File: config.mk
export PLATFORM = ihp-sg13g2
export DESIGN_NAME = stream_serializer
export DESIGN_NICKNAME = d
export VERILOG_FILES = /design/src/rtl/stream_serializer.sv
export SDC_FILE = /design/constraint.sdc
export NUM_CORES = 1
export LEC_CHECK = 0
export BUFFER_PORTS_ARGS = -buffer_cell sg13g2_buf_2
export CAP_MARGIN = 10
export CORE_UTILIZATION = 40
export DETAILED_ROUTE_END_ITERATION = 6
export HOLD_SLACK_MARGIN = 0.15
export PLACE_DENSITY = 0.66
export RECOVER_POWER = 100
export SLEW_MARGIN = 20
export SYNTH_ARGS = -nofsm -noshare
export SYNTH_HDL_FRONTEND = slang
export SYNTH_SLANG_ARGS = --single-unit
File: constraint.sdc
create_clock -name clk -period 2.9 [get_ports clk]
set_clock_uncertainty 0.1 [all_clocks]
set_input_delay 0.58 -clock clk [delete_from_list [all_inputs] [get_ports clk]]
set_output_delay 0.58 -clock clk [all_outputs]
set_load 0.01 [all_outputs]
File: src/rtl/stream_serializer.sv
// +---------------------------------------------------------------------------+
// | stream_serializer : IN_W -> OUT_W width-down converter, valid/ready both   |
// | sides, one-word holding buffer, selectable beat order, last propagation.   |
// | Revision: 1.0                                                              |
// +---------------------------------------------------------------------------+
`default_nettype none

module stream_serializer #(
   parameter int IN_W      = 32,
   parameter int OUT_W     = 8,
   parameter bit MSB_FIRST = 1'b1
) (
   input  logic             clk,
   input  logic             reset_n,
   input  logic [IN_W-1:0]  data_i,
   input  logic             valid_i,
   input  logic             last_i,
   output logic             ready_o,
   output logic [OUT_W-1:0] data_o,
   output logic             valid_o,
   output logic             last_o,
   input  logic             ready_i,
   output logic             busy_o
);

   localparam int RATIO = IN_W / OUT_W;
   localparam int CNT_W = (RATIO > 1) ? $clog2(RATIO) : 1;
   localparam logic [CNT_W-1:0] CNT_MAX = CNT_W'(RATIO - 1);

   generate
      if ((RATIO < 2) || ((IN_W % OUT_W) != 0)) begin : g_bad_ratio
         $error("stream_serializer: IN_W must be a multiple of OUT_W with IN_W/OUT_W >= 2");
      end
   endgenerate

   typedef enum logic [1:0] {
      EMPTY = 2'd0,
      ONE   = 2'd1,
      TWO   = 2'd2
   } state_t;

   state_t           state, state_nxt;
   logic [IN_W-1:0]  sr, sr_nxt, hb, hb_nxt;
   logic             sr_last, sr_last_nxt, hb_last, hb_last_nxt;
   logic [CNT_W-1:0] cnt, cnt_nxt;

   logic             in_hs, out_hs, final_beat;
   logic [IN_W-1:0]  sr_shifted;
   logic [OUT_W-1:0] head_beat;

   always_ff @(posedge clk or negedge reset_n) begin
      if (!reset_n) begin
         state   <= EMPTY;
         sr      <= '0;
         sr_last <= 1'b0;
         hb      <= '0;
         hb_last <= 1'b0;
         cnt     <= '0;
      end else begin
         state   <= state_nxt;
         sr      <= sr_nxt;
         sr_last <= sr_last_nxt;
         hb      <= hb_nxt;
         hb_last <= hb_last_nxt;
         cnt     <= cnt_nxt;
      end
   end

   assign ready_o    = (state != TWO);
   assign valid_o    = (state != EMPTY);
   assign busy_o     = valid_o;
   assign in_hs      = valid_i & ready_o;
   assign out_hs     = valid_o & ready_i;
   assign final_beat = out_hs & (cnt == CNT_MAX);
   // The next beat always sits at the output end, so shifting toward it exposes the following slice.
   assign sr_shifted = MSB_FIRST ? (sr << OUT_W) : (sr >> OUT_W);

   always_comb begin
      state_nxt   = state;
      sr_nxt      = sr;
      sr_last_nxt = sr_last;
      hb_nxt      = hb;
      hb_last_nxt = hb_last;
      cnt_nxt     = cnt;
      case (state)
         EMPTY: begin
            if (in_hs) begin
               sr_nxt      = data_i;
               sr_last_nxt = last_i;
               cnt_nxt     = '0;
               state_nxt   = ONE;
            end
         end
         ONE: begin
            if (final_beat) begin
               cnt_nxt = '0;
               if (in_hs) begin
                  sr_nxt      = data_i;
                  sr_last_nxt = last_i;
               end else begin
                  sr_nxt      = '0;
                  sr_last_nxt = 1'b0;
                  state_nxt   = EMPTY;
               end
            end else begin
               if (out_hs) begin
                  sr_nxt  = sr_shifted;
                  cnt_nxt = cnt + CNT_W'(1);
               end
               if (in_hs) begin
                  hb_nxt      = data_i;
                  hb_last_nxt = last_i;
                  state_nxt   = TWO;
               end
            end
         end
         TWO: begin
            if (final_beat) begin
               sr_nxt      = hb;
               sr_last_nxt = hb_last;
               hb_nxt      = '0;
               hb_last_nxt = 1'b0;
               cnt_nxt     = '0;
               state_nxt   = ONE;
            end else if (out_hs) begin
               sr_nxt  = sr_shifted;
               cnt_nxt = cnt + CNT_W'(1);
            end
         end
         default: begin
            state_nxt = EMPTY;
         end
      endcase
   end

   generate
      if (MSB_FIRST) begin : g_msb_head
         assign head_beat = sr[IN_W-1 -: OUT_W];
      end else begin : g_lsb_head
         assign head_beat = sr[OUT_W-1:0];
      end
   endgenerate

   assign data_o = valid_o ? head_beat : '0;
   assign last_o = sr_last & (cnt == CNT_MAX) & valid_o;

endmodule

`default_nettype wire

==> impl_summary.md, run 1 <==
STA
The count of final max-slew check failures was 0. The minimum period implied by the final worst setup slack is 1870 ps. The summed negative setup slack over all endpoints is 0 ps. Setup slack closes at 1030 ps. The transition time at the pin with the least slew margin is 405 ps. The number of max-fanout violations in the final report is 1. Setup repair after global routing left no endpoint under its margin.

Setup violations remaining at the end of the flow were counted as 0. Based on the critical path, the design can be clocked at up to 0.536 GHz. The count of endpoints failing hold in the final timing report was 0. The share of the clock period used by the worst path is 64.3%. Headroom to the max-slew limit came out at 83.8%.

Flow run
Across the run, the number of max-cap violations was 0.

Worst setup path
The signal arrival time at the worst endpoint is roughly 1200 ps. On the worst path, the slowest cell contributes a delay of ~230 ps. The endpoint kind of the worst setup timing path is an output port. The worst setup path is launched from a register. The worst register-to-register path begins at state[1]. The most numerous cell type found on the critical path is buf_1.

The kind of cell adding the most delay to the critical path is buffers and inverters. The classification of the worst setup path is register to output port. The maximum fanout along the worst path is 8. The critical path buffer and inverter count is 3. The critical path's slowest cell is nor2b_1. Traced cell by cell, the critical path runs through buf_1, nor2b_1, inv_1, buf_1. The critical path startpoint is state[1]. The required time at the worst-slack endpoint is 2220 ps.

Synth
Sorting the synthesized cells by how often they occur yields dfrbpq_1, o21ai_1, inv_1. The cell area after synthesis is 6570 um2. The largest total area in the synthesized netlist belongs to dfrbpq_1. After synthesis, the cell types taking the most area are dfrbpq_1, o21ai_1, a22oi_1, inv_1, nand3_1.

The number of synthesized register bits is 70. Among all flip-flop cells after synthesis, the most frequent one is dfrbpq_1. The fraction of the yosys area taken by sequential cells is 52.2%. After synthesis, the mean cell area works out to 15.5 um2. Counting every instance in the synthesized netlist gives 423. Counting distinct cell types in the post-synthesis netlist gives 28. The total nets after synthesis is 460. After synthesis, the largest area contributor takes up about 52% of total cell area. Among all cell types in the netlist, the one instantiated most often is dfrbpq_1. For this run, the number of Yosys warnings is 1.

Layout
Measured on the finished design, the core utilization comes to a little under half. The fraction of layout cells with a size suffix above 1 is 10.6%. The area of combinational cells with multiple inputs is roughly 2400 um2.

Summing all flip-flop and latch instances after layout gives between 3000 and 4000 um2. The repair_antennas step left the layout with diodes totalling 0. Compared with the post-synthesis result, the final layout area differs by 13.2%. The number of nets in the layout is 550. The number of inserted filler cells in the final layout is 981. The final standard cell area without fillers is 7440 um2.

Floorplan
The initialized floorplan defines 33 standard-cell rows. The initial core utilization is 41.3%. Measured along the y axis, the die boundary spans 163 um. The I/O pin count is just under 50.

The floorplan step defined a core boundary enclosing 15900 um2. The die covers 26600 um2. The overall die width is 163 um.

The number of tap instances is 0.

CTS
The number of buffers inserted to repair setup after CTS is 0. The clock transition at the registers of the reported paths is 30 ps. The H-tree was split into 4 levels. At the later pin of the worst-skew pair, clock insertion delay measures 330 ps. The count of hold-fix buffers inserted at cts is 0.

The number of CTS-inserted buffers is 17. The buffer levels on the longest clock path is 2. The post-cts resize count is 0. The clock root buffer is buf_4. TritonCTS built the clock tree. The number of clock sinks is 70.

Global route
Across every metal layer, demand over resource in global routing totals 6.77%. The first global-routing pass estimated approximately 21000 um of wire. The Metal4 layer usage reported by global route is 0%.

The largest net degree at the start of global routing is 17. Global routing consumed, on the Metal2 layer, between 10% and 20% of the routing resources. The total overflow left after global routing is 0.

The Metal3 track demand over resource in global routing is between 10 and 15%. The initial antenna violation count is 0. The peak-usage layer in the global routing report is Metal2. The number of global-route vias before repair is 3225.

Power
Cell internal power was estimated by the tool at around 2.8 mW. Combinational logic is responsible for 27.6% of the overall power. The worst vdd rail ir drop is 12.2 mV.

In this run, the clock network consumes 18.2% of the power. The total net switching power is approximately 1.1 mW. The analysis attributes to cell leakage a power of 563 nW. The design draws between 3 and 4 mW. For this design the ratio of total power to cell area is roughly 520 nW/um2. Net switching is 28.5% of the power.

Sequential cells account for 54.2% of the total power.

Place
The post-placement worst setup slack is 894 ps. Port buffering added 48 buffers. The placed instance area is 7030 um2. The congestion estimate from routability-driven global placement came to 0.465. Detailed placement finished with a half-perimeter wire length of 9860 um.

Detailed routing
In the routed layout, each cell is associated on average with a via count of 6.20. The routed layout has between 3k and 4k vias. The number of DRC violations after detailed routing is 0. The count of nets left with antenna violations once routing finished came out at 0. The first-pass iteration count of the detailed router is 4.

The violation count after the first detailed-routing iteration is about 180. The total length of routed wires is roughly 13000 um. After detailed routing, the average wire length per cell comes to 24.6 um.

Run status
The run finished, with violations left. The checks that failed: fanout limit.

Hold path
The worst min-delay path class is register to register. The origin of the worst min-delay path is hb[5].
final cells by class:
class | count | area share (%)
timing repair buffer | 106 | 11.2
inverter | 67 | 4.90
clock inverter | 10 | 0.732
multi-input combinational | 251 | 31.8
clock buffer | 17 | 5.27
sequential | 70 | 46.1
power by group through the flow:
stage          logic, mW  registers [mW]  clock network (mW)
2_1_floorplan      0.822            2.05                   0
5_1_grt             1.21            2.12               0.757
4_1_cts             1.08            2.09               0.714
3_3_place_gp        1.05            2.10                   0
6_report            1.06            2.09               0.703
3_5_place_dp        1.07            2.11                   0
layout by cell type, fill, tap and decap left out:
| cell | Yosys | final |
|---|---|---|
| inv_1 | 66 | 77 |
| dfrbpq_1 | 70 | 70 |
| buf_1 | 16 | 70 |
| o21ai_1 | 69 | 69 |
| a22oi_1 | 57 | 57 |
| buf_2 | 10 | 36 |
| nand3_1 | 35 | 35 |
| a21oi_1 | 30 | 30 |
| nand2_1 | 27 | 27 |
| buf_8 | 7 | 16 |
| nor2_1 | 10 | 12 |
| nor2b_1 | 2 | 3 |
| and2_1 | 3 | 3 |
| nand2b_1 | 3 | 3 |
| a21oi_2 | 2 | 2 |
| a221oi_1 | 2 | 2 |
| and4_1 | 1 | 1 |
| nand4_1 | 1 | 1 |
| xor2_1 | 1 | 1 |
| and3_1 | 1 | 1 |
| or2_1 | 1 | 1 |
| mux2_1 | 1 | 1 |
| nand3b_1 | 1 | 1 |
| a21o_1 | 1 | 1 |
| buf_4 | 2 | 1 |
state kept, by name (all words and copies together) (netlist names):
name and flops:
sr_last 1, hb 32, hb_last 1, cnt 2, state 2, sr 32
per-layer routing:
layer / part of all wire (%) / wire length (um)
Metal5: 0 / 0
Metal4: 2.6 / 333
Metal3: 43 / 5450
Metal2: 55 / 7020
worst register-to-register path, delay by kind of cell, from the launching register on:
kind / cells / stage delay, ps
buffers and inverters: 4 / 680
DFF: 1 / 200
AOI/OAI and AO/OA: 2 / 200
and+or+nand+nor: 2 / 380
cell families (layout without fill, tap and decap cells):
family / Yosys count / after routing / share of synthesized area, %
buf+inv: 102 / 200 / 11.7
xor+xnor: 1 / 1 / 0.221
flops: 70 / 70 / 52.2
compound gates: 161 / 161 / 24.2
simple gates: 88 / 88 / 11.5
mux: 1 / 1 / 0.276
per-stage QoR:
stage | hold slack, ps | std cells
2_1_floorplan | 167 | 423
3_3_place_gp | 175 | 494
3_5_place_dp | 181 | 494
4_1_cts | 190 | 521
5_1_grt | 205 | 521
6_report | 188 | 521
final timing paths:
check | cells after the start | slack, ps | end
setup / recovery | 4 | 1030 | ready_o
hold / removal | 2 | 190 | hb[5]
setup reg to reg | 8 | 1210 | sr[14]
hold reg to reg | 2 | 190 | hb[5]
min in group asynchronous | 1 | 480 | sr[27]
max in group asynchronous | 4 | 1430 | hb[5]
Power figures use the tool's default switching activity.
==> inputs of run 2 (changes only) <==
--- a/config.mk
+++ b/config.mk
@@ -10,7 +10,7 @@
 export CORE_UTILIZATION = 40
 export DETAILED_ROUTE_END_ITERATION = 6
 export HOLD_SLACK_MARGIN = 0.15
-export PLACE_DENSITY = 0.66
+export PLACE_DENSITY = 0.68
 export RECOVER_POWER = 100
 export SLEW_MARGIN = 20
 export SYNTH_ARGS = -nofsm -noshare
==> constraint.sdc (replaced) <==
create_clock -name clk -period 1.55 [get_ports clk]
set_clock_uncertainty 0.1 [all_clocks]
set_input_delay 0.31 -clock clk [delete_from_list [all_inputs] [get_ports clk]]
set_output_delay 0.31 -clock clk [all_outputs]
set_load 0.01 [all_outputs]
==> run 2 against run 1 <==
The flow still finishes with violations (fanout limit); non-clock buffer count increased by 44; via count increased by 5.4%; global-route usage increased by 0.17 points; worst hold slack improved by 2.9 ps; worst setup slack got worse by 960 ps; largest power group unchanged.
==> impl_summary.md, run 2 (same netlist as run 1, synthesis figures left out) <==
Worst setup path
In this run the worst path has a maximum fanout of 8. STA puts the critical path data required time at 1650 ps. The endpoint kind of the worst setup timing path is a register. The element type at the critical path start is an input pin. The signal arrival time at the worst endpoint is between 1500 and 2000 ps. The critical path is of the input pin to register type.

The setup slack of the worst register-to-register path is 150 ps.

Floorplan
In this run the core area contains 33 standard-cell rows. For this floorplan the total number of well-tap instances is 0. During I/O placement, the number of pins put on the boundary was 49. The core region is 15900 um2. For this configuration, the core starts out at a cell density of 41.3%. The die is 163 um wide. The overall die height is between 150 and 200 um. The area of the die is between 20000 and 30000 um2.

Detailed routing
The detail route stage leaves a number of antenna-violating nets equal to 0. After detailed routing, the number of remaining DRC violations is 0. The first-pass iteration count of the detailed router is 4. The routed layout has 3405 vias. For this block, wires on Metal2 add up to 6620 um. Dividing the detail-routed via count by the number of cells gives roughly 6. The total length of routed wires is 12900 um. The detailed router finished its first iteration with approximately 240 violations. Dividing the detail-routed wire length by the instance count gives roughly 23 um. The routed length on Metal4 is roughly 550 um. Detailed routing placed a total of 5760 um of wire on Metal3.

Power
Of the total power, the share spent switching nets is 28.2%. The combinational share of power is 28.8%. The internal power consumption is ~5.3 mW. Power spread over the standard cell area amounts to 902 nW/um2. The leakage power figure is 538 nW. The power share of the sequential group is 53.5%. IR analysis of the VDD net gives a maximum drop of ~12 mV. The total net switching power is 2.07 mW.

The portion of total power attributed to the clock network is 17.7%.

CTS
The insertion delay to the later sink of the worst-skew pair is 330 ps. The clock root buffer is buf_4. Buffers inserted during clock tree synthesis total 17. The clock tree from TritonCTS is built. The clock passes through at most 2 buffers. Clock-pin slew was measured on the worst setup and hold paths at 30 ps. The maximum level of the CTS H-tree is 4. The number of clock sinks is 70.

Run status
The run finished, with violations left. The checks that failed: fanout limit.

STA
The number of max-fanout violations in the final report is 1. Setup total negative slack on the finished layout was measured at 0 ps. The smallest clock period supported by the final layout is computed as 1480 ps. The count of endpoints failing hold in the final timing report is 0. The worst relative slew slack is 90.2%. The share of the clock period used by the worst path is between 90% and 100%. The transition time at the pin with the least slew margin is 245 ps. Setup repair after global routing left no endpoint under its margin.

For this run, the top clock speed supported by timing is 0.676 GHz. The total setup violations reported at the end of the flow is 0. The count of final max-slew check failures is 0.

Place
Buffers placed on the I/O ports in this run total 48. In this run, placement finished with an instance count of 499. The placed instance area is slightly above 7000 um2. At the end of routability-driven placement, the weighted congestion stood at 0.464. The total half-perimeter wirelength after legalization and detailed placement is 9970 um.

Hold path
The worst hold path belongs to the class register to register.

Layout
In the final layout, the registers with the most flip-flops are hb (32), sr (32). The most common cell after layout, fill and taps aside is inv_1. The fraction of layout cells with a size suffix above 1 is 12.0%. The number of inserted diodes is 0. In the layout the commonest cells are inv_1, buf_1, o21ai_1, dfrbpq_1, a22oi_1. The final layout contains 594 nets.

Compared with the post-synthesis result, the final layout area differs by 23.8%. The final standard cell area without fillers is 8130 um2. For this run, the number of standard cells in the final layout without fillers is 565.

Global route
The wire length of the first global-routing pass is 21100 um. The number of global-route vias before repair is roughly 3.4k. The largest net degree at the start of global routing is 17.

For this run the aggregate overflow at the end of global routing stands at 0. The initial antenna violation count is 0. The total routing usage reported by global routing is roughly 6.9%.

Flow run
The tool flagged a number of max-cap violations equal to 0.
-- run 2: changes by cell type in the layout (fill, tap and decap cells not counted), sizes merged --
| cell | delta |
|---|---|
| dlygate4sd3 | +36 |
| buf | +8 |
-- run 2: timing repair --
| item | in CTS | in global routing |
|---|---|---|
| endpoints found under the setup margin | 0 | 13 |
| hold buffers | 36 | 0 |
| setup buffers | 0 | 3 |
| hold endpoints to repair | 70 | 0 |
| gates resized for setup | 0 | 4 |
-- run 2: stage by stage --
stage          total power, mW  setup slack [ps]  hold WS (ps)  util [%]
2_1_floorplan             5.38               337           167         -
3_3_place_gp              5.94               136           177      44.8
3_5_place_dp              6.01               108           184      44.8
4_1_cts                   7.38              25.1           194      51.3
5_1_grt                   7.79              2.23           209      51.1
6_report                  7.33              70.8           191      51.1
-- run 2: area by class of cell --
class / count / area [um2]
flip-flops and latches: 70 / 3430
clock inverters: 10 / 54.4
clock buffers: 17 / 392
repair buffers: 150 / 1520
fillers: 931 / 7790
multi-input cells: 251 / 2380
inverters: 67 / 367
-- run 2: worst paths after layout --
check,startpoint,endpoint,cells after the start
min in group asynchronous,reset_n,hb[24],2
hold reg to reg,hb[7],hb[7],2
setup / recovery,ready_i,sr[11],8
max in group asynchronous,reset_n,sr[26],4
setup reg to reg,state[0],hb[8],7
hold / removal,hb[7],hb[7],2
-- run 2: routing by layer --
| layer | share of wire, % | global-route usage (%) | vias up |
|---|---|---|---|
| Metal1 | - | - | 1789 |
| Metal2 | 51 | 17.9 | 1507 |
| Metal3 | 45 | 10.5 | 107 |
| Metal4 | 4.2 | 0.276 | 2 |
| Metal5 | 0 | 0 | - |
-- run 2: worst max-delay path, stage by stage --
cell and delay, ps:
dlygate4sd3_1 360, buf_2 110, nand3_1 60, buf_1 130, and2_1 190, buf_1 210
a22oi_1 100, a22oi_1 100
-- run 2: power groups by stage --
stage	clock, mW	sequential (mW)	combinational [mW]
after detailed placement	0	3.95	2.06
after global placement	0	3.94	2.00
final	1.30	3.92	2.11
after CTS	1.32	3.93	2.13
after floorplan	0	3.84	1.54
after global routing	1.41	3.99	2.39
==> inputs of run 3 (changes only) <==
--- a/config.mk
+++ b/config.mk
@@ -9,6 +9,7 @@
 export CAP_MARGIN = 10
 export CORE_UTILIZATION = 40
 export DETAILED_ROUTE_END_ITERATION = 6
+export GPL_TIMING_DRIVEN = 0
 export HOLD_SLACK_MARGIN = 0.15
 export PLACE_DENSITY = 0.68
 export RECOVER_POWER = 100
==> run 3 against run 2 <==
The flow still finishes with violations (fanout limit); core utilization increased by 1.8 points; clock power hardly changed; worst setup slack lost 5.8 ps; worst hold slack lost 2.8 ps; sequential power hardly changed; final cell count is 3.0% higher; design area up 3.6%; count of clock-buffer cells in the layout did not move; via count increased by 6.9%; sequential share of layout area down 1.5 points; flip-flop and latch count stayed put.
==> impl_summary.md, run 3 (same netlist as run 1, synthesis figures left out) <==
Floorplan
After floorplanning, the core was divided into 33 placement rows. The die is 163 um tall. The region available for standard cell placement spans 15900 um2. The die covers 26600 um2.

The overall die width is 163 um. The initial utilization of the core area, before any placement, comes to 41.3%. The number of tap instances is 0.

Pin placement for this block handled 49 I/O pins.

STA
At the pin with the least slew margin, the transition time is 265 ps. After layout, the worst path uses 95.8% of the clock period. The worst hold margin is 188 ps.

The smallest clock period supported by the final layout is computed as 1480 ps. The count of endpoints failing hold in the final timing report is 0. For this run, the top clock speed supported by timing is 0.673 GHz. The count of final max-slew check failures is 0. The worst pin sits at a relative slew slack of 89.4%. Setup violations remaining at the end of the flow were counted as 0. The number of max-fanout violations in the final report is 1.

Place
Detailed placement finished with a half-perimeter wire length of between 10000 and 15000 um. The total of buffers placed on input and output ports is 47. At the end of routability-driven placement, the weighted congestion stood at 0.463. In this run, placement finished with an instance count of 516. The placed instance area is 7330 um2.

Detailed routing
The total routed wire length on the Metal2 layer is 7500 um. The mean number of vias per cell is 6.26. The violation count after the first detailed-routing iteration is 282.

Dividing the detail-routed wire length by the instance count gives between 20 and 30 um. The number of DRC violations after detailed routing is 0. Wire segments on Metal4 add up to ~1100 um in the final route. The detail route stage leaves a number of antenna-violating nets equal to 0. The routed wire length on Metal3 is about 6600 um.

Wires add up to between 15000 and 20000 um. The number of vias in the routed layout is approximately 3.6k. The first detailed-routing pass took 4 iterations.

Worst setup path
The signal arrival time at the worst endpoint is 1590 ps. The maximum fanout along the worst path is 8. The endpoint kind of the worst setup timing path is a register. The destination of the worst register-to-register timing path is sr[2]. STA classifies the critical path startpoint as a register. At the worst endpoint, the required time is 1660 ps. The setup slack of the worst register-to-register path is 70 ps. The classification of the worst setup path is register to register.

The beginning of the worst register-to-register path is state[0]. The number of cells on the worst reg-to-reg path is 9.

Global route
The first global-routing pass estimated roughly 24000 um of wire. The initial antenna violation count is 0. The total routing usage reported by global routing is 8.02%. For this run the aggregate overflow at the end of global routing stands at 0. Entering global routing, the biggest net connects 17 pins. The number of global-route vias before repair is 3734.

Hold path
The worst hold path was traced through 2 stages. The tightest min-delay check is of the register to register type. The worst-case hold path end point is hb[3]. The worst hold path begins at hb[3].

Layout
Summing all non-filler instances in the final layout gives an area of 8430 um2. For this run, the number of standard cells in the final layout without fillers is between 500 and 600. The layout has 909 filler cells. The sequential cells in the finished layout cover a total of 3430 um2.

Leaving out fill and tap cells, the most frequent cell in the layout is inv_1. 0 antenna diodes ended up in the layout. The post-route netlist has around a fifth of its cells at a drive strength greater than 1.

The largest registers in the layout are hb (32), sr (32). The number of nets in the layout is 611. Leaving out fill and tap cells, the most frequent cells in the layout are inv_1, buf_2, o21ai_1, dfrbpq_1, a22oi_1.

In the final layout, the multi-input gates occupy 2380 um2. The final core utilization is a little over half. Compared with the post-synthesis result, the final layout area differs by 28.2%.

Power
The leakage power figure is 527 nW. The worst vdd rail ir drop is 9.27 mV. The ratio of total power to cell area is 914 nW/um2. The post-route total power is 7.70 mW.

CTS
Clock tree synthesis selected as its root buffer the cell buf_4. The clock passes through at most 2 buffers. After clock tree synthesis, the clock-pin slew on the worst setup and hold paths is 40 ps. The maximum level of the CTS H-tree is 4.

TritonCTS built the clock tree. The number of CTS-inserted buffers is 17. The number of clock sinks is 70. The insertion delay to the later sink of the worst-skew pair is 340 ps.

Flow run
The max-cap violation count is 0.

Run status
The final reports fail on fanout limit. The flow ran to the end, but the final reports show violations.
## run 3: layer usage
layer	vias up	track usage [%]	part of all wire [%]
Metal2	1652	20.3	49
Metal4	0	0.241	7.1
Metal5	-	0	0
Metal3	162	12.5	43
Metal1	1827	-	-
## run 3: worst max-delay path, cell delays in order (launching register included)
cell and delay [ps]:
dfrbpq_2 220, buf_8 80, buf_2 120, xor2_1 160
buf_1 120, a22oi_1 90, buf_2 100, buf_1 150
a22oi_1 140, o21ai_1 70
## run 3: cell type report
class / instances / share of cell area (%)
Inverter: 67 / 4.35
Clock buffer: 17 / 4.65
Multi-Input combinational cell: 251 / 28.3
Timing Repair Buffer: 132 / 16.6
Clock inverter: 10 / 0.646
Buffer: 35 / 4.76
Sequential cell: 70 / 40.7
## run 3: repair_timing
item                                   4_1_cts  5_1_grt
hold buffers                                34        0
setup endpoints to repair                   50       54
resized for setup                           11       12
pin swaps                                    2        3
setup buffers                                3        2
endpoints found under the hold margin       67        0
## run 3: worst max path at each step
| stage | from | end | slack (ps) | cells after the start |
|---|---|---|---|---|
| after global routing | state[0] | sr[2] | -20 | 9 |
| after global placement | reset_n | hb[3] | 20 | 1 |
| after floorplan | ready_i | sr[15] | 340 | 6 |
| final | state[0] | sr[2] | 70 | 9 |
| after CTS | state[1] | hb[7] | 20 | 10 |
| after detailed placement | ready_i | hb[23] | -410 | 11 |
## run 3: power breakdown
part / switching (mW) / internal [mW]
Clock: 0.517 / 0.797
Combinational: 1.43 / 1.04
Sequential: 0.287 / 3.63
Total: 2.23 / 5.47
## run 3: through the flow
step           TNS (ps)  setup WS [ps]
2_1_floorplan         0            337
3_3_place_gp          0           20.8
3_5_place_dp     -13930           -405
4_1_cts               0           16.7
5_1_grt           -60.1          -21.2
6_report              0           65.0
